Note: the PDK is modified. The flow below ran on IHP SG13G2 with a modified .lib file, in which the cells' delays, pin capacitances and power were randomly rescaled. The results are therefore not those of the original IHP SG13G2. The other PDK files (.lef, .gds, wire RC) are unchanged.

### src/rtl/instr_load_ctrl_pkg.sv
// Shared types for the instruction loader: bus widths and loader FSM states.
package instr_load_ctrl_pkg;

    typedef logic [31:0] WORD;
    typedef logic [15:0] HALF_WORD;

    typedef enum logic [2:0] {
        ST_RUN     = 3'd0,
        ST_LEN_LO  = 3'd1,
        ST_LEN_HI  = 3'd2,
        ST_DATA_LO = 3'd3,
        ST_DATA_HI = 3'd4,
        ST_WRITE   = 3'd5,
        ST_DONE    = 3'd6
    } load_state_t;

endpackage

### src/rtl/instr_load_ctrl.sv
// Loads a length-prefixed half-word stream into instruction RAM and owns the
// RAM address port (and stalls the CPU) for the duration of the load.
module instr_load_ctrl
    import instr_load_ctrl_pkg::*;
#(
    parameter int MAX_HALFWORDS = 512,
    parameter int CNT_W         = $clog2(MAX_HALFWORDS) + 1
) (
    input  logic        clk_i,
    input  logic        rst_i,
    input  logic        load_req_i,
    input  logic [7:0]  rx_byte_i,
    input  logic        rx_valid_i,
    output logic        rx_ready_o,
    input  logic [31:0] cpu_fetch_addr_i,
    output logic [31:0] ram_addr_o,
    output logic [15:0] ram_data_o,
    output logic        ram_write_en_o,
    output logic        cpu_stall_o,
    output logic        load_done_o,
    output logic        load_err_o
);

    localparam logic [15:0] MAX_LEN = 16'(MAX_HALFWORDS);

    load_state_t      state_q, state_d;
    logic [7:0]       len_lo_q, len_lo_d;
    logic [CNT_W-1:0] len_q, len_d;
    logic [CNT_W-1:0] wr_cnt_q, wr_cnt_d;
    HALF_WORD         data_q, data_d;
    logic             err_q, err_d;

    logic     accept;
    HALF_WORD hdr_len;

    assign rx_ready_o = (state_q == ST_LEN_LO) || (state_q == ST_LEN_HI) ||
                        (state_q == ST_DATA_LO) || (state_q == ST_DATA_HI);
    assign accept     = rx_valid_i && rx_ready_o;
    assign hdr_len    = {rx_byte_i, len_lo_q};

    always_comb begin
        state_d  = state_q;
        len_lo_d = len_lo_q;
        len_d    = len_q;
        wr_cnt_d = wr_cnt_q;
        data_d   = data_q;
        err_d    = err_q;
        case (state_q)
            ST_RUN: begin
                if (load_req_i) begin
                    state_d  = ST_LEN_LO;
                    err_d    = 1'b0;
                    wr_cnt_d = '0;
                end
            end
            ST_LEN_LO: begin
                if (accept) begin
                    len_lo_d = rx_byte_i;
                    state_d  = ST_LEN_HI;
                end
            end
            ST_LEN_HI: begin
                if (accept) begin
                    if (hdr_len == 16'd0) begin
                        state_d = ST_DONE;
                    end else if (hdr_len > MAX_LEN) begin
                        err_d   = 1'b1;
                        state_d = ST_RUN;
                    end else begin
                        len_d   = hdr_len[CNT_W-1:0];
                        state_d = ST_DATA_LO;
                    end
                end
            end
            ST_DATA_LO: begin
                if (accept) begin
                    data_d[7:0] = rx_byte_i;
                    state_d     = ST_DATA_HI;
                end
            end
            ST_DATA_HI: begin
                if (accept) begin
                    data_d[15:8] = rx_byte_i;
                    state_d      = ST_WRITE;
                end
            end
            ST_WRITE: begin
                // wr_cnt stops at len, so the count can never wrap
                wr_cnt_d = wr_cnt_q + 1'b1;
                state_d  = (wr_cnt_d == len_q) ? ST_DONE : ST_DATA_LO;
            end
            ST_DONE: state_d = ST_RUN;
            default: state_d = ST_RUN;
        endcase
    end

    always_ff @(posedge clk_i) begin
        if (rst_i) begin
            state_q  <= ST_RUN;
            len_lo_q <= '0;
            len_q    <= '0;
            wr_cnt_q <= '0;
            data_q   <= '0;
            err_q    <= 1'b0;
        end else begin
            state_q  <= state_d;
            len_lo_q <= len_lo_d;
            len_q    <= len_d;
            wr_cnt_q <= wr_cnt_d;
            data_q   <= data_d;
            err_q    <= err_d;
        end
    end

    // Outside RUN the loader owns the port and presents the current write address
    assign ram_addr_o     = (state_q == ST_RUN) ? cpu_fetch_addr_i : WORD'({wr_cnt_q, 1'b0});
    assign ram_data_o     = data_q;
    assign ram_write_en_o = (state_q == ST_WRITE);
    assign cpu_stall_o    = (state_q != ST_RUN);
    assign load_done_o    = (state_q == ST_DONE);
    assign load_err_o     = err_q;

endmodule

### config.mk
export PLATFORM = ihp-sg13g2
export DESIGN_NAME = instr_load_ctrl
export DESIGN_NICKNAME = d
export VERILOG_FILES = /design/src/rtl/instr_load_ctrl_pkg.sv /design/src/rtl/instr_load_ctrl.sv
export SDC_FILE = /design/constraint.sdc
export NUM_CORES = 1
export LEC_CHECK = 0
export ABC_AREA = 1
export ABC_CLOCK_PERIOD_IN_PS = 2600
export BUFFER_PORTS_ARGS = -buffer_cell sg13g2_buf_4
export CAP_MARGIN = 20
export CORE_MARGIN = 22
export CORE_UTILIZATION = 56
export CTS_CLUSTER_DIAMETER = 120
export CTS_CLUSTER_SIZE = 4
export DETAILED_ROUTE_END_ITERATION = 6
export LIB_FILES = /design/modified/sg13g2_stdcell_typ_1p20V_25C.lib
export PLACE_DENSITY = 0.95
export REMOVE_ABC_BUFFERS = 1
export SKIP_LAST_GASP = 1
export SLEW_MARGIN = 20
export SYNTH_ARGS = -nofsm -noshare
export SYNTH_HDL_FRONTEND = slang
export SYNTH_SLANG_ARGS = --single-unit
### constraint.sdc
create_clock -name clk_i -period 2.6 [get_ports clk_i]
set_clock_uncertainty 0.15 [all_clocks]
set_input_delay 0.39 -clock clk_i [delete_from_list [all_inputs] [get_ports clk_i]]
set_output_delay 0.39 -clock clk_i [all_outputs]
set_load 0.005 [all_outputs]
### ihp-sg13g2_excerpts/config.mk
# Some lines of ihp-sg13g2/config.mk
# A value set with ?= is a default, which the design's own settings replace.
export DONT_USE_CELLS += \
sg13g2_lgcp_1 \
sg13g2_sighold \
sg13g2_slgcp_1 \
sg13g2_dfrbp_2
export IO_PLACER_V ?= Metal2
export IO_PLACER_H ?= Metal3
export CORE_MARGIN ?= 17.5
export PLACE_DENSITY ?= 0.65
export MIN_ROUTING_LAYER    ?= Metal2
export MAX_ROUTING_LAYER    ?= Metal5
### ihp-sg13g2_excerpts/tech.lef
# Some lines of ihp-sg13g2/lef/sg13g2_tech.lef
LAYER Metal2
  TYPE ROUTING ;
  DIRECTION VERTICAL ;
  PITCH 0.48 ;
  WIDTH 0.20 ;
END Metal2
LAYER Metal3
  TYPE ROUTING ;
  DIRECTION HORIZONTAL ;
  PITCH 0.42 ;
  WIDTH 0.20 ;
END Metal3
LAYER Metal4
  TYPE ROUTING ;
  DIRECTION VERTICAL ;
  PITCH 0.48 ;
  WIDTH 0.20 ;
END Metal4
LAYER Metal5
  TYPE ROUTING ;
  DIRECTION HORIZONTAL ;
  PITCH 0.42 ;
  WIDTH 0.20 ;
END Metal5
# Some lines of ihp-sg13g2/lef/sg13g2_stdcell.lef
SITE CoreSite
  CLASS CORE ;
  SIZE 0.48 BY 3.78 ;
END CoreSite
### ihp-sg13g2_excerpts/setRC.tcl
# Some lines of ihp-sg13g2/setRC.tcl
# Resistance in kohm and capacitance in pF, per um of wire. Final timing uses extracted values instead.
set_layer_rc -layer Metal2 -resistance 2.53519E-03 -capacitance 1.69121E-04
set_layer_rc -layer Metal3 -resistance 1.54329E-03 -capacitance 1.82832E-04
set_layer_rc -layer Metal4 -resistance 6.31424E-04 -capacitance 1.66454E-04
set_layer_rc -layer Metal5 -resistance 6.84051E-04 -capacitance 8.57431E-05
set_wire_rc -signal -resistance 2.07259E-03 -capacitance 1.73072E-04
set_wire_rc -clock -resistance 2.48603E-03 -capacitance 1.44812E-04
### ihp-sg13g2_excerpts/modified/cells.lib
/* modified .lib: these are not the original PDK's values */
/* Excerpt of the modified library that the flow read. Cells: for some kinds of gate, the type with
   the most total area after synthesis of run 1. It also covers part of the worst setup path after
   synthesis of run 1. Some of that path's arcs have their delay table, with only the index points
   near the path's slews and loads. Of an arc's conditions, only those that set its delay on the
   path are kept. The other tables are samples, cut to their first index points. Everything else is
   left out. */
/* /design/modified/sg13g2_stdcell_typ_1p20V_25C.lib (modified) */
library (sg13g2_stdcell_typ_1p20V_25C) {
  delay_model : table_lookup;
  capacitive_load_unit (1,pf);
  leakage_power_unit : "1pW";
  time_unit : "1ns";
  voltage_unit : "1V";
  nom_voltage : 1.2;
  power_lut_template (POWER_7x7ds1) {
    variable_1 : input_transition_time;
    variable_2 : total_output_net_capacitance;
  }
  lu_table_template (TIMING_DELAY_7x7ds1) {
    variable_1 : input_net_transition;
    variable_2 : total_output_net_capacitance;
  }
  power_lut_template (passive_POWER_7x1ds1) {
    variable_1 : input_transition_time;
  }
  cell (sg13g2_a21oi_1) {
    area : 9.072;
    cell_leakage_power : 157.978;
    pin (Y) {
      direction : "output";
      function : "!((A1*A2)+B1)";
      max_capacitance : 0.3;
      timing () {
        related_pin : "B1";
        timing_sense : negative_unate;
        timing_type : combinational;
        when : "(A1 * !A2)";
        cell_fall (TIMING_DELAY_7x7ds1) {
          index_1 ("0.0186, 0.0966, 0.174");
          index_2 ("0.001, 0.0234, 0.039");
          values ( \
            "0.0186993, 0.0624566, 0.0916272", \
            "0.0370007, 0.101239, 0.132957", \
            "0.0467396, 0.130216, 0.167401" \
          );
        }
      }
      internal_power () {
        related_pin : "B1";
        rise_power (POWER_7x7ds1) {
          index_1 ("0.0186, 0.0966");
          index_2 ("0.001, 0.0234");
          values ( \
            "0.00196225, 0.00235377", \
            "0.00191024, 0.00213601" \
          );
        }
      }
    }
    pin (A1) {
      direction : "input";
      capacitance : 0.00280295;
      rise_capacitance : 0.00277691;
      fall_capacitance : 0.00282899;
    }
    pin (A2) {
      direction : "input";
      capacitance : 0.00283603;
      rise_capacitance : 0.00287911;
      fall_capacitance : 0.00279294;
    }
    pin (B1) {
      direction : "input";
      capacitance : 0.00267681;
      rise_capacitance : 0.00274238;
      fall_capacitance : 0.00261124;
    }
  }
  cell (sg13g2_and2_1) {
    area : 9.072;
    cell_leakage_power : 229.809;
    pin (X) {
      direction : "output";
      function : "(A*B)";
      max_capacitance : 0.3;
      timing () {
        related_pin : "A";
        timing_sense : positive_unate;
        timing_type : combinational;
        cell_rise (TIMING_DELAY_7x7ds1) {
          index_1 ("0.0186, 0.0966");
          index_2 ("0.001, 0.0234, 0.039");
          values ( \
            "0.0510491, 0.104013, 0.137664", \
            "0.0758351, 0.129549, 0.163141" \
          );
        }
      }
    }
    pin (A) {
      direction : "input";
      capacitance : 0.00322905;
      rise_capacitance : 0.00323135;
      fall_capacitance : 0.00322674;
    }
    pin (B) {
      direction : "input";
      capacitance : 0.00322087;
      rise_capacitance : 0.00328866;
      fall_capacitance : 0.00315308;
    }
  }
  cell (sg13g2_buf_1) {
    area : 7.2576;
    cell_leakage_power : 140.103;
    pin (X) {
      direction : "output";
      function : "A";
      max_capacitance : 0.3;
    }
    pin (A) {
      direction : "input";
      capacitance : 0.00208232;
      rise_capacitance : 0.00210931;
      fall_capacitance : 0.00205533;
    }
  }
  cell (sg13g2_buf_2) {
    area : 9.072;
    pin (X) {
      direction : "output";
      function : "A";
      max_capacitance : 0.6;
      timing () {
        related_pin : "A";
        timing_sense : positive_unate;
        timing_type : combinational;
        cell_fall (TIMING_DELAY_7x7ds1) {
          index_1 ("0.0186, 0.0966");
          index_2 ("0.001, 0.0468");
          values ( \
            "0.0372391, 0.0747665", \
            "0.0593705, 0.0976909" \
          );
        }
      }
    }
    pin (A) {
      direction : "input";
      capacitance : 0.00240972;
      rise_capacitance : 0.00244996;
      fall_capacitance : 0.00236948;
    }
  }
  cell (sg13g2_dfrbpq_1) {
    area : 48.9888;
    cell_leakage_power : 832.141;
    pin (Q) {
      direction : "output";
      function : "IQ";
      max_capacitance : 0.3;
      timing () {
        related_pin : "CLK";
        timing_sense : non_unate;
        timing_type : rising_edge;
        cell_rise (TIMING_DELAY_7x7ds1) {
          index_1 ("0.0186, 0.0966");
          index_2 ("0.001, 0.0234");
          values ( \
            "0.0922241, 0.130718", \
            "0.114391, 0.153224" \
          );
        }
      }
    }
    pin (CLK) {
      direction : "input";
      capacitance : 0.00293586;
      rise_capacitance : 0.00314751;
      fall_capacitance : 0.00268893;
      internal_power () {
        rise_power (passive_POWER_7x1ds1) {
          index_1 ("0.0186, 0.0966");
          values ( \
            "0.0079537, 0.00767556" \
          );
        }
      }
    }
    pin (D) {
      direction : "input";
      capacitance : 0.0015048;
      rise_capacitance : 0.0014941;
      fall_capacitance : 0.0015155;
    }
    pin (RESET_B) {
      direction : "input";
      capacitance : 0.00539186;
      rise_capacitance : 0.00540239;
      fall_capacitance : 0.00538308;
    }
    ff (IQ,IQN) {
      clear : "RESET_B'";
      clocked_on : "CLK";
      next_state : "D";
    }
  }
  cell (sg13g2_inv_1) {
    area : 5.4432;
    cell_leakage_power : 141.127;
    pin (Y) {
      direction : "output";
      function : "!(A)";
      max_capacitance : 0.3;
      timing () {
        related_pin : "A";
        timing_sense : negative_unate;
        timing_type : combinational;
        cell_fall (TIMING_DELAY_7x7ds1) {
          index_1 ("0.0186, 0.0966");
          index_2 ("0.001, 0.0234, 0.039");
          values ( \
            "0.0157082, 0.0569971, 0.0842203", \
            "0.0313505, 0.0931015, 0.122831" \
          );
        }
      }
    }
    pin (A) {
      direction : "input";
      capacitance : 0.00361299;
      rise_capacitance : 0.00367819;
      fall_capacitance : 0.00354779;
    }
  }
  cell (sg13g2_mux2_1) {
    area : 18.144;
    cell_leakage_power : 339.948;
    pin (X) {
      direction : "output";
      function : "(!S*A0)+(S*A1)";
      max_capacitance : 0.3;
      timing () {
        related_pin : "A0";
        timing_sense : positive_unate;
        timing_type : combinational;
        cell_rise (TIMING_DELAY_7x7ds1) {
          index_1 ("0.0186, 0.0966");
          index_2 ("0.001, 0.0234");
          values ( \
            "0.0419918, 0.0795274", \
            "0.0608677, 0.0985802" \
          );
        }
      }
    }
    pin (A0) {
      direction : "input";
      capacitance : 0.00305861;
      rise_capacitance : 0.00310531;
      fall_capacitance : 0.00301189;
    }
    pin (A1) {
      direction : "input";
      capacitance : 0.00317307;
      rise_capacitance : 0.00321959;
      fall_capacitance : 0.00312655;
    }
    pin (S) {
      direction : "input";
      capacitance : 0.00555534;
      rise_capacitance : 0.00560625;
      fall_capacitance : 0.00550443;
    }
  }
  cell (sg13g2_nand2_1) {
    area : 7.2576;
    cell_leakage_power : 95.0574;
    pin (Y) {
      direction : "output";
      function : "!(A*B)";
      max_capacitance : 0.3;
      timing () {
        related_pin : "A";
        timing_sense : negative_unate;
        timing_type : combinational;
        cell_fall (TIMING_DELAY_7x7ds1) {
          index_1 ("0.0186, 0.0966, 0.174, 0.3294");
          index_2 ("0.001, 0.0234");
          values ( \
            "0.0259284, 0.106762", \
            "0.0455208, 0.142415", \
            "0.0565645, 0.17303", \
            "0.0716672, 0.221153" \
          );
        }
      }
    }
    pin (A) {
      direction : "input";
      capacitance : 0.00378057;
      rise_capacitance : 0.00383521;
      fall_capacitance : 0.00372593;
    }
    pin (B) {
      direction : "input";
      capacitance : 0.00390134;
      rise_capacitance : 0.0040558;
      fall_capacitance : 0.00374686;
    }
  }
  cell (sg13g2_nor2_1) {
    area : 7.2576;
    cell_leakage_power : 155.067;
    pin (Y) {
      direction : "output";
      function : "!(A+B)";
      max_capacitance : 0.3;
      timing () {
        related_pin : "B";
        timing_sense : negative_unate;
        timing_type : combinational;
        cell_rise (TIMING_DELAY_7x7ds1) {
          index_1 ("0.0186, 0.0966");
          index_2 ("0.001, 0.0234");
          values ( \
            "0.0326082, 0.154453", \
            "0.0536528, 0.186933" \
          );
        }
      }
    }
    pin (A) {
      direction : "input";
      capacitance : 0.00370963;
      rise_capacitance : 0.00367486;
      fall_capacitance : 0.0037444;
    }
    pin (B) {
      direction : "input";
      capacitance : 0.00356125;
      rise_capacitance : 0.00365118;
      fall_capacitance : 0.00347131;
    }
  }
  cell (sg13g2_nor3_1) {
    area : 9.072;
    pin (Y) {
      direction : "output";
      function : "!(A+B+C)";
      max_capacitance : 0.3;
      timing () {
        related_pin : "C";
        timing_sense : negative_unate;
        timing_type : combinational;
        cell_rise (TIMING_DELAY_7x7ds1) {
          index_1 ("0.0186, 0.0966");
          index_2 ("0.001, 0.0234");
          values ( \
            "0.0505724, 0.235431", \
            "0.0735338, 0.262494" \
          );
        }
      }
    }
    pin (A) {
      direction : "input";
      capacitance : 0.0036734;
      rise_capacitance : 0.00362356;
      fall_capacitance : 0.00372322;
    }
    pin (B) {
      direction : "input";
      capacitance : 0.00368716;
      rise_capacitance : 0.00367543;
      fall_capacitance : 0.00369889;
    }
    pin (C) {
      direction : "input";
      capacitance : 0.00353649;
      rise_capacitance : 0.00363094;
      fall_capacitance : 0.00344203;
    }
  }
  cell (sg13g2_o21ai_1) {
    area : 9.072;
    cell_leakage_power : 281.141;
    pin (Y) {
      direction : "output";
      function : "!((A1+A2)*B1)";
      max_capacitance : 0.3;
      timing () {
        related_pin : "A2";
        timing_sense : negative_unate;
        timing_type : combinational;
        cell_rise (TIMING_DELAY_7x7ds1) {
          index_1 ("0.0186, 0.0966");
          index_2 ("0.001, 0.0234");
          values ( \
            "0.0403538, 0.149291", \
            "0.0606492, 0.173874" \
          );
        }
      }
      internal_power () {
        related_pin : "B1";
        rise_power (POWER_7x7ds1) {
          index_1 ("0.0186, 0.0966");
          index_2 ("0.001, 0.0234, 0.039");
          values ( \
            "0.00141543, 0.00184466, 0.00183829", \
            "0.00128725, 0.0016474, 0.00167997" \
          );
        }
      }
    }
    pin (A1) {
      direction : "input";
      capacitance : 0.00350641;
      rise_capacitance : 0.00360275;
      fall_capacitance : 0.00341008;
    }
    pin (A2) {
      direction : "input";
      capacitance : 0.00347422;
      rise_capacitance : 0.00366864;
      fall_capacitance : 0.00327981;
    }
    pin (B1) {
      direction : "input";
      capacitance : 0.00333802;
      rise_capacitance : 0.0034316;
      fall_capacitance : 0.00324443;
    }
  }
  cell (sg13g2_or4_2) {
    area : 16.3296;
    cell_leakage_power : 192.196;
    pin (X) {
      direction : "output";
      function : "(A+B+C+D)";
      max_capacitance : 0.6;
      timing () {
        related_pin : "A";
        timing_sense : positive_unate;
        timing_type : combinational;
        cell_rise (TIMING_DELAY_7x7ds1) {
          index_1 ("0.0186, 0.0966, 0.174");
          index_2 ("0.001, 0.0468, 0.078");
          values ( \
            "0.0481832, 0.0950689, 0.12257", \
            "0.0763214, 0.123362, 0.15084", \
            "0.0968049, 0.144962, 0.172262" \
          );
        }
      }
    }
    pin (A) {
      direction : "input";
      capacitance : 0.00223409;
      rise_capacitance : 0.00224338;
      fall_capacitance : 0.00222479;
    }
    pin (B) {
      direction : "input";
      capacitance : 0.00217076;
      rise_capacitance : 0.0021987;
      fall_capacitance : 0.00214283;
    }
    pin (C) {
      direction : "input";
      capacitance : 0.00214324;
      rise_capacitance : 0.00218563;
      fall_capacitance : 0.00210086;
    }
    pin (D) {
      direction : "input";
      capacitance : 0.00206891;
      rise_capacitance : 0.00216038;
      fall_capacitance : 0.00197746;
    }
  }
  cell (sg13g2_tiehi) {
    area : 7.2576;
    cell_leakage_power : 85.9378;
    pin (L_HI) {
      direction : "output";
      function : "1";
    }
  }
  cell (sg13g2_xnor2_1) {
    area : 14.5152;
    cell_leakage_power : 274.621;
    pin (Y) {
      direction : "output";
      function : "!(A^B)";
      max_capacitance : 0.3;
      timing () {
        related_pin : "A";
        timing_sense : non_unate;
        timing_type : combinational;
        cell_rise (TIMING_DELAY_7x7ds1) {
          index_1 ("0.0186, 0.0966, 0.174");
          index_2 ("0.001, 0.0234, 0.039");
          values ( \
            "0.0320937, 0.109985, 0.163045", \
            "0.0483433, 0.128964, 0.182239", \
            "0.0584378, 0.145357, 0.199091" \
          );
        }
      }
    }
    pin (A) {
      direction : "input";
      capacitance : 0.00511583;
      rise_capacitance : 0.00514603;
      fall_capacitance : 0.00508563;
    }
    pin (B) {
      direction : "input";
      capacitance : 0.00463036;
      rise_capacitance : 0.00464975;
      fall_capacitance : 0.00461098;
    }
  }
}
(results with the modified .lib)
* After elaboration in Yosys (flattened, before gate mapping)
Cells that the tools add are included.
** Cells by class
- $lt $le $gt $ge :: 1
- Add/subtract/negate cells :: 1
- Bitwise gates (word level) :: 2
- Equality and inequality tests :: 14
- Mux-type cells :: 17
- Divide/modulo/power cells :: 0
- Shift operators :: 0
- Reduce and logical (&&, ||, !) cells :: 16
- Multipliers :: 0
** Operator list (number)
- 32-bit 2-to-1 mux :: 1
- 3-bit 2-to-1 mux :: 7
- 10-bit case mux with 2 select lines :: 1
- 3-bit case mux with 6 select lines :: 1
- 16-bit by 10-bit > comparator with 1-bit output (second input constant) :: 1
- 16-bit logical NOT :: 1
- 2-bit inequality test (second input constant) :: 6
- 10-bit by 1-bit adder with 10-bit output (second input constant) :: 1
- 10-bit == test :: 1
- 10-bit 2-to-1 mux :: 1
- 5-bit AND reduction :: 2
- 3-bit == test (second input constant) :: 3
- 2-bit AND reduction :: 4
- 3-bit by 2-bit == test with 1-bit output (second input constant) :: 2
- 1-bit 2-to-1 mux :: 4
- 4-bit AND reduction :: 1
- 2-bit nonzero test :: 2
- 3-bit by 1-bit == test with 1-bit output (second input constant) :: 1
- 3-bit logical NOT :: 1
- 1-bit logical OR :: 3
- 3-bit nonzero test :: 1
- 2-bit 2-to-1 mux :: 1
- 2-bit by 1-bit inequality test with 1-bit output (second input constant) :: 1
- 1-bit NOT :: 2
- other kinds (2) :: 2
** Word-level totals
- Input port bits :: 44
- Memories kept :: 0
- Bits in read-only memories :: 0
- RAM bits :: 0
- Output and inout bits :: 53
- Bits in registers :: 48
- Logic and storage cells :: 58
- Bits in latches :: 0

* Logic depth before layout (Yosys ltp)
Gate-level depths: netlist of run 1.
- Depth in word-level cells :: 7
- Depth in mapped cells :: 14

* Least setup slack after synthesis of run 1
Ideal clock, no wire load.
- Kind :: input-to-reg
- Start :: input rx_byte_i[0]
- End :: register len_q[0]
- Required time :: 2.378 ns
- Stages on the path :: 11
- Slack :: 1.313 ns
- Data arrival time :: 1.065 ns
- Path buffers :: 1
- Cells stage by stage :: nor4_1 > nand2_1 > nor3_1 > inv_1 > nand2_1 > nand2_1 > nor2_1 > nand2_1 > buf_2 > o21ai_1 > a21oi_1
** On the way
- Cells in the longest elaborated chain, start to end :: 3
** Ends and longest elaborated chain
- from (decl) :: line instr_load_ctrl.sv:12 : input logic [7:0] rx_byte_i,
- 16-bit by 10-bit > comparator with 1-bit output / 16-bit logical NOT (equally long branches) :: line instr_load_ctrl.sv:66, instr_load_ctrl.sv:64
- 1-bit NOT (no source line)
- 4-bit AND reduction (no source line) (*)
- to (signal assigned) :: line instr_load_ctrl.sv:108 : len_q <= len_d;
- to (decl) :: line instr_load_ctrl.sv:28 : logic [CNT_W-1:0] len_q, len_d;
Mark *: on every way between the ends. The rest lies on a longest branch, timed or not.
A chain may end at the register's enable or synchronous reset.

* Worst setup path in the final report of run 1
- Start :: register state_q[0]
- End :: output ram_addr_o[4]
** On the way
- Cells in the longest elaborated chain, start to end :: 2
** Ends and longest elaborated chain
- from (decl) :: line instr_load_ctrl.sv:26 : load_state_t state_q, state_d;
- from (signal assigned) :: line instr_load_ctrl.sv:106 : state_q <= state_d;
- 3-bit logical NOT :: line instr_load_ctrl.sv:116 : assign ram_addr_o = (state_q == ST_RUN) ? cpu_fetch_addr_i : WORD'({wr_cnt_q, 1'b0});
- 32-bit 2-to-1 mux :: line instr_load_ctrl.sv:116
- to (decl) :: line instr_load_ctrl.sv:16 : output logic [31:0] ram_addr_o,
No other way between the ends.

* Cells and area after synthesis of run 1, for the excerpt's cell types
** Instances and area
- dfrbpq_1 :: number 48, area 2351.5 um^2
- a21oi_1 :: number 46, area 417.3 um^2
- o21ai_1 :: number 45, area 408.2 um^2
- xnor2_1 :: number 20, area 290.3 um^2
- nand2_1 :: number 38, area 275.8 um^2
- and2_1 :: number 23, area 208.7 um^2
- inv_1 :: number 36, area 196.0 um^2
- buf_1 :: number 12, area 87.1 um^2
- nor2_1 :: number 11, area 79.8 um^2
- nor3_1 :: number 5, area 45.4 um^2
- mux2_1 :: number 2, area 36.3 um^2
- or4_2 :: number 1, area 16.3 um^2
- buf_2 :: number 1, area 9.1 um^2
- tiehi :: number 1, area 7.3 um^2
- types not in the excerpt (16) :: number 25, area 330.2 um^2
- total :: number 314, area 4759.1 um^2

* Worst setup path after synthesis of run 1, arc by arc
Ideal clock, no wire load.
** Launch
- Kind :: input-to-reg
- Input arrival :: 0.3900 ns
** Arcs
- nor4_1 :: arc C to Y, transitions fall to rise, input slew 0.0000 ns, fanout 1, output load 0.0038 pF, cell delay 0.1156 ns
- nand2_1 :: arc A to Y, transitions rise to fall, input slew 0.1168 ns, fanout 1, output load 0.0034 pF, cell delay 0.0595 ns
- nor3_1 :: arc C to Y, transitions fall to rise, input slew 0.0429 ns, fanout 1, output load 0.0037 pF, cell delay 0.0800 ns
- inv_1 :: arc A to Y, transitions rise to fall, input slew 0.0819 ns, fanout 2, output load 0.0072 pF, cell delay 0.0444 ns
- nand2_1 :: arc A to Y, transitions fall to rise, input slew 0.0316 ns, fanout 1, output load 0.0038 pF, cell delay 0.0299 ns
- nand2_1 :: arc A to Y, transitions rise to fall, input slew 0.0243 ns, fanout 3, output load 0.0090 pF, cell delay 0.0568 ns
- nor2_1 :: arc B to Y, transitions fall to rise, input slew 0.0677 ns, fanout 2, output load 0.0075 pF, cell delay 0.0831 ns
- nand2_1 :: arc A to Y, transitions rise to fall, input slew 0.0802 ns, fanout 2, output load 0.0044 pF, cell delay 0.0557 ns
- buf_2 :: arc A to X, transitions fall to fall, input slew 0.0417 ns, fanout 10, output load 0.0328 pF, cell delay 0.0700 ns
- o21ai_1 :: arc A2 to Y, transitions fall to rise, input slew 0.0379 ns, fanout 1, output load 0.0027 pF, cell delay 0.0539 ns
- a21oi_1 :: arc B1 to Y, transitions rise to fall, input slew 0.0461 ns, fanout 1, output load 0.0015 pF, cell delay 0.0263 ns
** End of the path
- Data arrival time :: 1.0653 ns
- Required time :: 2.3783 ns
- Slack :: 1.3130 ns

(results with the modified .lib)
==> PnR_summary.wiki, run 1 <==
{| class="wikitable"
! Metric !! Value
|-
| Number of buffers on the longest clock path || 2
|-
| Slew @ Worst Pin || around 0.34 ns
|-
| Max-cap check violation count || 0
|-
| NumNets Final || approximately 520
|-
| Largest fanout of any net on the critical path || 8
|-
| # rows || 24
|-
| RSZ-0062 raised after global routing || no
|-
| Switching power share of the total || 0.3425
|-
| Category of the most critical setup path || reg -> out
|-
| Worst reg-to-reg path cell count || 11
|-
| Area fraction in and, or, nand and nor cells after synthesis || 0.1712
|-
| Endpoint with the worst hold slack || len_q[0]$_SDFFE_PP0P_
|-
| Die Footprint || 0.01855 mm2
|-
| Routability cong. || 0.5392
|-
| Accumulated negative setup slack || 0 ns
|-
| Detailed-route via count || 2525
|-
| Fraction of post-synthesis cell area in the top cell type by area || 0.4941
|-
| Grt total ovfl || 0
|-
| Routed length per instance || around 23 um
|-
| Buffers plus inverters on the worst setup path || 4
|-
| Max-slew violations || 0
|-
| Min-delay worst type || reg -> reg
|-
| Internal power of the cells || between 1000 and 1500 uW
|-
| Area taken by flip-flops and latches || 0.002351 mm2
|-
| Critical path cell sequence || nor2_1 -> inv_1 -> nor2_2 -> buf_1 -> buf_1 -> nand2_1 -> o21ai_1 -> buf_4
|-
| DR DRC count || 0
|-
| Total of fill cells in the finished design || 356
|-
| Floorplan die width || 136.2 um
|-
| CP peak stage delay || between 0.15 and 0.2 ns
|-
| Total inserted antenna cells || 0
|-
| Number of buffers inserted during clock tree synthesis || 9
|-
| Clock transition at path regs || 0.03 ns
|-
| Worst Path Required || roughly 2.1 ns
|-
| Synth unique cells || 30
|-
| Height of the die || 136.2 um
|-
| Area taken by multi-input logic gates || just over 0.002 mm2
|-
| Port Buf Inserts || between 90 and 100
|-
| Setup Fix Bufs, Post-CTS || 0
|-
| Post-Syn Area per Cell || 15.16 um2
|-
| Area inside the core boundary || slightly above 0.008 mm2
|-
| Combined area of all synthesized cells || approximately 0.0048 mm2
|-
| Power per unit of standard cell area || about 250 mW/mm2
|-
| FF-to-FF End || len_q[2]$_SDFFE_PP0P_
|-
| Detail-routed via count per cell || approximately 5.3
|-
| Number of cells on the worst hold path || 2
|-
| Worst reg2reg setup slack || roughly 1.2 ns
|-
| Num tapcells || 0
|-
| Launching element type of the critical path || flop
|-
| Compound-gate portion of the synthesized area || 0.1849
|-
| Xor and xnor fraction of the mapped netlist area || 0.06100
|-
| Violation count after the first detailed-routing iteration || 120
|-
| CTS H-tree lvls || 3
|-
| Portion of netlist area occupied by mux cells || 0.01182
|-
| Count of clock tree sinks || 48
|-
| Result of the run || finished clean
|-
| Master cell of the clock root buffer || buf_4
|-
| Highest clock rate || ~630 MHz
|-
| Wire length of the first global-routing pass || 16260 um
|-
| Post-synthesis cell count || around 310
|-
| Startpoint of the worst-slack reg-to-reg timing path || state_q[2]$_SDFFE_PP0P_
|-
| Global Route Usage Sum || 0.07957
|-
| Number of register bits inferred by synthesis || between 40 and 50
|-
| Number of max-fanout violations in the final report || 0
|-
| Number of search-and-repair iterations in the first detailed-routing pass || 4
|-
| Comb pwr share || 0.379
|-
| Vias in the first global route || around 2500
|-
| Layout-stage area growth over the synthesis result || 39.27%
|-
| Register share of total power || 0.494
|-
| CTS tree || done
|-
| Worst path most repeated cell || buf_1
|-
| Critical Path AT || roughly 1.1 ns
|-
| Dominant synthesized flop cell || dfrbpq_1
|-
| Leading post-synthesis cells by cell area || dfrbpq_1 49%, a21oi_1 8.8%, o21ai_1 8.6%, xnor2_1 6.1%, nand2_1 5.8%
|-
| Antenna-violating nets left || 0
|-
| Worst hold slack || a little under 0.04 ns
|-
| Proportion of synthesized chip area in sequential cells || 0.4941
|-
| Master of the slowest instance on the critical path || nor2_1
|-
| Slew headroom || 0.8646
|-
| Fraction of the cycle the final worst path needs || 0.6134
|-
| Final count of hold timing violations || 0
|-
| Switch Pwr || 577.7 uW
|-
| Worst-Skew Late Latency || around 0.13 ns
|-
| # hold bufs at CTS || 0
|-
| Dpl ws || 0.9026 ns
|-
| Initial antenna violation count || 0
|-
| Clock network fraction of total power || 0.127
|-
| Fraction of final layout cells with drive strength greater than 1 || 0.2474
|-
| Min-delay src || len_q[0]$_SDFFE_PP0P_
|-
| Worst-case setup margin in the final layout || 1.005 ns
|-
| Number of placed I/O pins || 97
|-
| Final WL || approximately 11000 um
|-
| VDD IR max || ~2.6 mV
|-
| DPL Wire Length || about 9200 um
|-
| Final setup fails || 0
|-
| Critical path capture point type || output port
|-
| Gates resized, CTS repair || 0
|-
| Final Critical Period || 1.595 ns
|-
| Post-synth top area cell || dfrbpq_1
|-
| Number of warning messages in the yosys log || 1
|-
| Initial cell density of the core || 0.5722
|-
| Dominant combinational cell family by area after synthesis || compound AO/OA/AOI/OAI gates
|-
| Dominant delay contributor by cell family on the critical path || buffers and inverters
|-
| Pin count of the biggest net entering global routing || 9
|-
| Static leakage || approximately 0.23 uW
|}
## routing by layer
layer	global-route usage	routed length [um]	part of all wire	up-vias
Metal5	0	14	0.0013	-
Metal4	0.0007876	383	0.036	2
Metal3	0.1198	4618	0.43	73
Metal2	0.2095	5726	0.53	1116
Metal1	-	-	-	1334
## Yosys cell counts (all sizes together) (2+ instances only)
| cell type | instances |
|---|---|
| dfrbpq | 48 |
| a21oi | 47 |
| o21ai | 45 |
| nand2 | 40 |
| inv | 37 |
| and2 | 23 |
| xnor2 | 20 |
| nor2 | 16 |
| buf | 14 |
| nor3 | 6 |
| mux2 | 3 |
| a221oi | 2 |
| nand2b | 2 |
| nand3 | 2 |
| nor4 | 2 |
| or4 | 2 |
## cell usage in the layout (no fill, tap or decap), types with 2 or more instances in the layout
cell | synthesis | final
nor2_2 | 5 | 5
nor2_1 | 11 | 11
nand2b_1 | 2 | 2
o21ai_1 | 45 | 45
a21oi_1 | 46 | 46
a221oi_1 | 2 | 2
and2_1 | 23 | 23
nand3_1 | 2 | 2
nand2_2 | 2 | 2
inv_1 | 36 | 36
xnor2_1 | 20 | 20
buf_4 | 0 | 105
buf_1 | 12 | 22
dfrbpq_1 | 48 | 48
nor4_1 | 2 | 2
nand2_1 | 38 | 38
mux2_1 | 2 | 2
tiehi | 1 | 48
nor3_1 | 5 | 5
## through the flow
step	instances	util	total power [uW]	cell area, um2
2_1_floorplan	346	-	1153	4944
3_3_place_gp	464	0.7812	1457	6497
3_5_place_dp	464	0.7812	1479	6497
4_1_cts	473	0.7969	1703	6628
5_1_grt	473	0.7969	1790	6628
6_report	473	0.7969	1687	6628
## kinds of logic after synthesis
logic type / Yosys count
AO/OA/AOI/OAI: 95
XOR/XNOR: 20
buffers and inverters: 52
flip-flops: 48
multiplexers: 3
other: 1
AND/OR/NAND/NOR: 95
## layout make-up
class / instances / share of cell area
Clock buffer: 9 / 0.01971
Inverter: 37 / 0.03066
Timing Repair Buffer: 118 / 0.2343
Multi-Input combinational cell: 213 / 0.3080
Sequential cell: 48 / 0.3548
Tie cell: 48 / 0.05256
## worst reg2reg max path: stages (launching register included)
cell and delay [ns]:
dfrbpq_1 0.14, inv_2 0.06, nand3b_1 0.13, nor4_1 0.24, nand2_1 0.13, nor2_1 0.10
nand2_1 0.08, buf_1 0.09, buf_1 0.08, buf_1 0.08, o21ai_1 0.07, a21oi_1 0.03
## power groups by stage
stage | sequential [uW] | combinational [uW] | clock (uW)
floorplan | 827 | 326 | 0
global placement | 837 | 620 | 0
detailed placement | 838 | 641 | 0
CTS | 833 | 646 | 225
global route | 837 | 707 | 246
finish | 833 | 639 | 214
## state kept, by name, summed over array words and instances, names as in the netlist
register / cells
load_err_o: 1
len_lo_q: 8
len_q: 10
ram_data_o: 16
wr_cnt_q: 10
state_q: 3
## worst max-delay path by stage
stage / startpoint / end / slack (ns) / depth (start not counted)
6_report: state_q[0]$_SDFFE_PP0P_ / ram_addr_o[4] / 1.01 / 8
4_1_cts: state_q[0]$_SDFFE_PP0P_ / ram_addr_o[4] / 0.98 / 8
2_1_floorplan: rx_byte_i[0] / len_q[0]$_SDFFE_PP0P_ / 1.11 / 10
3_5_place_dp: rx_byte_i[7] / len_q[2]$_SDFFE_PP0P_ / 0.90 / 12
3_3_place_gp: rx_byte_i[2] / len_q[2]$_SDFFE_PP0P_ / 0.99 / 12
5_1_grt: state_q[0]$_SDFFE_PP0P_ / ram_addr_o[4] / 0.90 / 8
Note: power is estimated with default switching activity, not from simulation.
==> inputs of run 2 (changes only) <==
Settings changed: ABC_CLOCK_PERIOD_IN_PS 2600 to 1650, CORE_UTILIZATION 56 to 52, PLACE_DENSITY 0.95 to 0.9.
Clock period 2.6 ns to 1.65 ns, I/O delays scaled along.
(results with the modified .lib)
==> PnR_summary.wiki, run 2 (synthesized netlist as in run 1, its figures left out) <==
{| class="wikitable"
! Metric !! Value
|-
| Result of the run || finished clean (unchanged)
|-
| Slew @ Worst Pin || 0.3056 ns (was 0.3395 ns)
|-
| Final WL || 10670 um (was 10740 um)
|-
| Number of search-and-repair iterations in the first detailed-routing pass || 4 (unchanged)
|-
| Detailed-route via count || 2483 (was 2525)
|-
| RSZ-0062 raised after global routing || no (unchanged)
|-
| Fin area || 0.006657 mm2 (was 0.006628 mm2)
|-
| Die Footprint || 0.01951 mm2 (was 0.01855 mm2)
|-
| CTS tree || done (unchanged)
|-
| Accumulated negative setup slack || 0 ns (unchanged)
|-
| Number of flip-flops in the largest register || 16 (unchanged)
|-
| Leading cell types in the layout, fill and taps excluded || 105 x buf_4, 48 x dfrbpq_1, 48 x tiehi (unchanged)
|-
| DR DRC count || 0 (unchanged)
|-
| Port Buf Inserts || 96 (unchanged)
|-
| NumNets Final || 523 (was 519)
|-
| Metal4 wire len || 154 um (was 383 um)
|-
| # hold bufs at CTS || 0 (unchanged)
|-
| VDD IR max || 3.548 mV (was 2.590 mV)
|-
| Final count of hold timing violations || 0 (unchanged)
|-
| Area after detailed placement || 0.006526 mm2 (was 0.006497 mm2)
|-
| Routability cong. || 0.6363 (was 0.5392)
|-
| Max-slew violations || 0 (unchanged)
|-
| Floorplan die width || 139.7 um (was 136.2 um)
|-
| Clock transition at path regs || 0.03 ns (about the same)
|-
| Fraction of final layout cells with drive strength greater than 1 || 0.2453 (was 0.2474)
|-
| Final instance count without filler cells || 477 (was 473)
|-
| Detail-routed via count per cell || 5.205 (was 5.338)
|-
| Number of buffers inserted during clock tree synthesis || 9 (unchanged)
|-
| Vias in the first global route || 2523 (was 2525)
|-
| Gates resized, CTS repair || 0 (unchanged)
|-
| Launching element type of the critical path || flop (unchanged)
|-
| Worst-case setup margin in the final layout || 0.2370 ns (was 1.005 ns)
|-
| Number of placed I/O pins || 97 (unchanged)
|-
| Wire length of the first global-routing pass || 16440 um (was 16260 um)
|-
| Critical path capture point type || output port (unchanged)
|-
| Violation count after the first detailed-routing iteration || 134 (was 120)
|-
| Highest clock rate || approximately 710 MHz
|-
| Antenna-violating nets left || 0 (unchanged)
|-
| Setup Fix Bufs, Post-CTS || 0 (unchanged)
|-
| Initial antenna violation count || 0 (unchanged)
|-
| Total of fill cells in the finished design || 423 (was 356)
|-
| Worst path most repeated cell || buf_1 (unchanged)
|-
| Worst-Skew Late Latency || 0.13 ns (about the same)
|-
| # rows || 25 (was 24)
|-
| Number of buffers on the longest clock path || 2 (unchanged)
|-
| Routed length on Metal3 || 5183 um (was 4618 um)
|-
| Initial cell density of the core || 0.5272 (was 0.5722)
|-
| Fraction of the cycle the final worst path needs || 0.8564
|-
| DPL Wire Length || 9194 um (was 9243 um)
|-
| Final design utilization || 0.7375 (was 0.7969)
|-
| Master of the slowest instance on the critical path || nor2_1 (unchanged)
|-
| Metal2 layer wirelength in the final routing || 5330 um (was 5726 um)
|-
| CTS H-tree lvls || 3 (unchanged)
|-
| Placed Instances || 468 (was 464)
|-
| Largest fanout of any net on the critical path || 6 (was 8)
|-
| Grt total ovfl || 0 (unchanged)
|-
| Area inside the core boundary || 0.009027 mm2 (was 0.008317 mm2)
|-
| Min-delay worst type || reg -> reg (unchanged)
|-
| Slew headroom || 0.8781 (was 0.8646)
|-
| Critical Path AT || 1.02 ns (was 1.05 ns)
|-
| Count of clock tree sinks || 48 (unchanged)
|-
| Most common cell after layout, fill and taps aside || buf_4 (unchanged)
|-
| Dpl ws || 0.1875 ns (was 0.9026 ns)
|-
| Final Critical Period || 1.413 ns
|-
| Category of the most critical setup path || reg -> out (unchanged)
|-
| Worst Path Required || 1.25 ns (was 2.06 ns)
|-
| Max-cap check violation count || 0 (unchanged)
|-
| Master cell of the clock root buffer || buf_4 (unchanged)
|-
| Total inserted antenna cells || 0 (unchanged)
|-
| CP peak stage delay || 0.16 ns (about the same)
|-
| Layout-stage area growth over the synthesis result || 39.88% (was 39.27%)
|-
| Power per unit of standard cell area || 401.8 mW/mm2 (was 254.5 mW/mm2)
|-
| Num tapcells || 0 (unchanged)
|-
| Static leakage || 0.2886 uW (was 0.2272 uW)
|-
| Critical path cell sequence || nor2_1 -> inv_1 -> nor2_2 -> buf_1 -> buf_1 -> mux2_2 -> buf_4 (was nor2_1 -> inv_1 -> nor2_2 -> buf_1 -> buf_1 -> nand2_1 -> o21ai_1 -> buf_4)
|-
| Final setup fails || 0 (unchanged)
|-
| Height of the die || 139.7 um (was 136.2 um)
|-
| Global Route Usage Sum || 0.07581 (was 0.07957)
|-
| Pin count of the biggest net entering global routing || 9 (unchanged)
|-
| Routed length per instance || 22.36 um (was 22.71 um)
|-
| Number of max-fanout violations in the final report || 0 (unchanged)
|}
## run 2: worst max-delay path, delay by kind of cell, from the launching register on
family,cells,cell delay (ns)
mux,1,0.10
buf+inv,4,0.35
flops,1,0.13
simple gates,2,0.30
## run 2: area by class of cell
cell class                      instances  area, um2  area share
Multi-Input combinational cell        213       2041      0.3066
Sequential cell                        48       2351      0.3532
Tie cell                               48      348.4     0.05233
Inverter                               37      203.2     0.03053
Clock buffer                            9      130.6     0.01962
Timing Repair Buffer                  122       1582      0.2377
## run 2: path summary, 6_finish.rpt
check / start / cells after the start / slack, ns / to
worst min-delay path: len_q[1]$_SDFFE_PP0P_ / 2 / 0.04 / len_q[1]$_SDFFE_PP0P_
worst max register to register: state_q[2]$_SDFFE_PP0P_ / 9 / 0.29 / len_q[0]$_SDFFE_PP0P_
worst min register to register: len_q[1]$_SDFFE_PP0P_ / 2 / 0.04 / len_q[1]$_SDFFE_PP0P_
worst max-delay path: state_q[0]$_SDFFE_PP0P_ / 7 / 0.24 / ram_addr_o[1]
## run 2: routing by layer
| layer | up-vias | GRT usage | share of wire |
|---|---|---|---|
| Metal2 | 1097 | 0.1844 | 0.50 |
| Metal3 | 42 | 0.1256 | 0.49 |
| Metal1 | 1344 | - | - |
| Metal4 | 0 | 0 | 0.014 |
| Metal5 | - | 0 | 0 |
## run 2: power breakdown
group          internal, uW  switching, uW
combinational           406            615
sequential             1250           66.3
clock                   101            239
## run 2: stage by stage
step	total power (uW)	hold WS [ns]
final	2675	0.03893
after detailed placement	2346	0.03475
after global placement	2312	0.03114
after global routing	2841	0.05031
after floorplan	1816	0.02276
after CTS	2696	0.03986
==> inputs of run 3 (changes only) <==
Settings changed: HOLD_SLACK_MARGIN set to 0.12.
(results with the modified .lib)
==> PnR_summary.wiki, run 3 (synthesized netlist as in run 1, its figures left out) <==
{| class="wikitable"
! Metric !! Value
|-
| Detail-routed via count per cell || 6.002 (was 5.205)
|-
| Total inserted antenna cells || 0 (unchanged)
|-
| Leading cell types in the layout, fill and taps excluded || 105 x buf_4, 76 x dlygate4sd3_1, 48 x dfrbpq_1, 48 x tiehi, 46 x a21oi_1 (was 105 x buf_4, 48 x dfrbpq_1, 48 x tiehi)
|-
| CTS H-tree lvls || 3 (unchanged)
|-
| Highest clock rate || 599.6 MHz (was 707.7 MHz)
|-
| Switching power share of the total || 0.3698 (was 0.3443)
|-
| Die Footprint || 0.01951 mm2 (unchanged)
|-
| DR DRC count || 0 (unchanged)
|-
| DPL Wire Length || 9194 um (unchanged)
|-
| CTS tree || done (unchanged)
|-
| VDD IR max || 3.890 mV (was 3.548 mV)
|-
| Most common cell after layout, fill and taps aside || buf_4 (unchanged)
|-
| Clock transition at path regs || 0.03 ns (about the same)
|-
| Number of max-fanout violations in the final report || 0 (unchanged)
|-
| Switch Pwr || 1082 uW (was 921.0 uW)
|-
| Internal power of the cells || 1844 uW (was 1753 uW)
|-
| Worst reg2reg setup slack || -0.01 ns (was 0.29 ns)
|-
| FF-to-FF End || len_q[4]$_SDFFE_PP0P_ (was len_q[0]$_SDFFE_PP0P_)
|-
| Result of the run || complete, but fails checks (was finished clean)
|-
| Grt total ovfl || 0 (unchanged)
|-
| Number of buffers on the longest clock path || 2 (unchanged)
|-
| Fin area || 0.007947 mm2 (was 0.006657 mm2)
|-
| Antenna-violating nets left || 0 (unchanged)
|-
| Critical Path AT || 1.59 ns (was 1.02 ns)
|-
| Final design utilization || 0.8804 (was 0.7375)
|-
| Port Buf Inserts || 96 (unchanged)
|-
| Area after detailed placement || 0.006526 mm2 (unchanged)
|-
| Global Route Usage Sum || 0.1065 (was 0.07581)
|-
| Number of cells on the worst hold path || 3 (was 2)
|-
| Min-delay src || rx_byte_i[4] (was len_q[1]$_SDFFE_PP0P_)
|-
| Count of clock tree sinks || 48 (unchanged)
|-
| Violation count after the first detailed-routing iteration || 429 (was 134)
|-
| Static leakage || 0.2321 uW (was 0.2886 uW)
|-
| Worst Path Required || 1.57 ns (was 1.25 ns)
|-
| Routed length per instance || 29.29 um (was 22.36 um)
|-
| Startpoint of the worst-slack reg-to-reg timing path || state_q[2]$_SDFFE_PP0P_ (unchanged)
|-
| Worst-Skew Late Latency || 0.14 ns (was 0.13 ns)
|-
| Number of flip-flops in the largest register || 16 (unchanged)
|-
| Slew headroom || 0.8635 (was 0.8781)
|-
| Category of the most critical setup path || in -> reg (was reg -> out)
|-
| Vias in the first global route || 3171 (was 2523)
|-
| Master cell of the clock root buffer || buf_4 (unchanged)
|-
| Clock network fraction of total power || 0.128 (was 0.127)
|-
| Final WL || 16260 um (was 10670 um)
|-
| Failing checks || negative setup slack
|-
| Final count of hold timing violations || 0 (unchanged)
|-
| NumNets Final || 601 (was 523)
|-
| Num tapcells || 0 (unchanged)
|-
| Floorplan die width || 139.7 um (unchanged)
|-
| Accumulated negative setup slack || -0.01976 ns (was 0 ns)
|-
| Area inside the core boundary || 0.009027 mm2 (unchanged)
|-
| Worst-case setup margin in the final layout || -0.01770 ns (was 0.2370 ns)
|-
| Wire length of the first global-routing pass || 22820 um (was 16440 um)
|-
| Routability cong. || 0.6363 (unchanged)
|-
| Placed Instances || 468 (unchanged)
|-
| Layout-stage area growth over the synthesis result || 66.98% (was 39.88%)
|-
| Initial cell density of the core || 0.5272 (unchanged)
|-
| Launching element type of the critical path || input pin (was flop)
|-
| Height of the die || 139.7 um (unchanged)
|-
| Power per unit of standard cell area || 368.3 mW/mm2 (was 401.8 mW/mm2)
|-
| Register share of total power || 0.451 (was 0.491)
|-
| Critical path cell sequence || buf_4 -> inv_1 -> nand4_1 -> nor4_2 -> nand2_1 -> nor2_2 -> nand2_2 -> buf_1 -> o21ai_1 -> a21oi_1 -> dlygate4sd3_1 (was nor2_1 -> inv_1 -> nor2_2 -> buf_1 -> buf_1 -> mux2_2 -> buf_4)
|-
| Number of buffers inserted during clock tree synthesis || 9 (unchanged)
|-
| Number of search-and-repair iterations in the first detailed-routing pass || 4 (unchanged)
|-
| Fraction of the cycle the final worst path needs || 1.011 (was 0.8564)
|-
| Slew @ Worst Pin || 0.3423 ns (was 0.3056 ns)
|-
| Endpoint with the worst hold slack || ram_data_o[4]$_SDFFE_PP0P_ (was len_q[1]$_SDFFE_PP0P_)
|-
| CP peak stage delay || 0.24 ns (was 0.16 ns)
|-
| Initial antenna violation count || 0 (unchanged)
|-
| Comb pwr share || 0.421 (was 0.382)
|-
| Final instance count without filler cells || 555 (was 477)
|-
| Fraction of final layout cells with drive strength greater than 1 || 0.2216 (was 0.2453)
|-
| Worst reg-to-reg path cell count || 11 (was 9)
|-
| Pin count of the biggest net entering global routing || 9 (unchanged)
|-
| Final setup fails || 2 (was 0)
|-
| Largest fanout of any net on the critical path || 8 (was 6)
|-
| # rows || 25 (unchanged)
|-
| Min-delay worst type || in -> reg (was reg -> reg)
|-
| Master of the slowest instance on the critical path || dlygate4sd3_1 (was nor2_1)
|-
| Critical path capture point type || flop (was output port)
|-
| Max-cap check violation count || 0 (unchanged)
|-
| Final Critical Period || 1.668 ns (was 1.413 ns)
|-
| Number of placed I/O pins || 97 (unchanged)
|-
| Max-slew violations || 0 (unchanged)
|-
| Detailed-route via count || 3331 (was 2483)
|}
==> run 3: cell count changes in the layout (fill, tap and decap cells not counted) <==
cell,delta
buf_1,+1
nor2_1,-2
buf_2,+1
nor4_1,-2
nand2_1,-1
nor4_2,+2
nor2_2,+2
nand2_2,+1
dlygate4sd3_1,+76
==> run 3: per-layer routing <==
layer   share of wire  wire length (um)  up-vias  GRT usage
Metal1              -                 -     1507          -
Metal2           0.47              7681     1570     0.2730
Metal3           0.43              6929      252     0.1567
Metal4           0.10              1643        2    0.01258
Metal5       0.000062                 1        -          0
==> run 3: power by group through the flow <==
stage	logic (uW)	clock network, uW	registers (uW)
after floorplan	514	0	1300
after global placement	993	0	1320
after detailed placement	1020	0	1320
after CTS	1140	352	1300
after global routing	1340	407	1330
final	1230	374	1320
==> run 3: cell type report <==
class                      count  area (um2)
clock buffer                   9       130.6
fill                         241        1080
inverter                      37       203.2
multi-input combinational    213        2074
sequential                    48        2351
tie                           48       348.4
timing repair buffer         200        2840
==> run 3: repair_timing <==
action	4_1_cts	5_1_grt
setup buffers	0	2
hold buffers	76	0
gates resized for setup	0	5
hold endpoints to repair	48	0
endpoints found under the setup margin	0	12
==> run 3: stage by stage <==
step	setup slack (ns)	hold slack [ns]	power [uW]
after detailed placement	0.1875	0.03475	2346
after global placement	0.2368	0.03114	2312
final	-0.01770	0.1228	2927
after floorplan	0.2269	0.02276	1816
after global routing	-0.02639	0.1264	3071
after CTS	0.07668	0.1200	2795
==> run 3: worst max-delay path by stage <==
| stage | endpoint | from | slack, ns |
|---|---|---|---|
| 4_1_cts | len_q[0]$_SDFFE_PP0P_ | state_q[2]$_SDFFE_PP0P_ | 0.08 |
| 3_3_place_gp | len_q[0]$_SDFFE_PP0P_ | rx_byte_i[7] | 0.24 |
| 3_5_place_dp | len_q[0]$_SDFFE_PP0P_ | rx_byte_i[2] | 0.19 |
| 6_report | len_q[4]$_SDFFE_PP0P_ | rx_byte_i[6] | -0.02 |
| 5_1_grt | len_q[4]$_SDFFE_PP0P_ | state_q[2]$_SDFFE_PP0P_ | -0.03 |
| 2_1_floorplan | wr_cnt_q[9]$_SDFFE_PP0P_ | state_q[0]$_SDFFE_PP0P_ | 0.23 |
==> run 3: critical path, delay by kind of cell <==
kind	cells	cell delay, ns
compound gates	2	0.14
simple gates	5	0.74
buf+inv	4	0.44
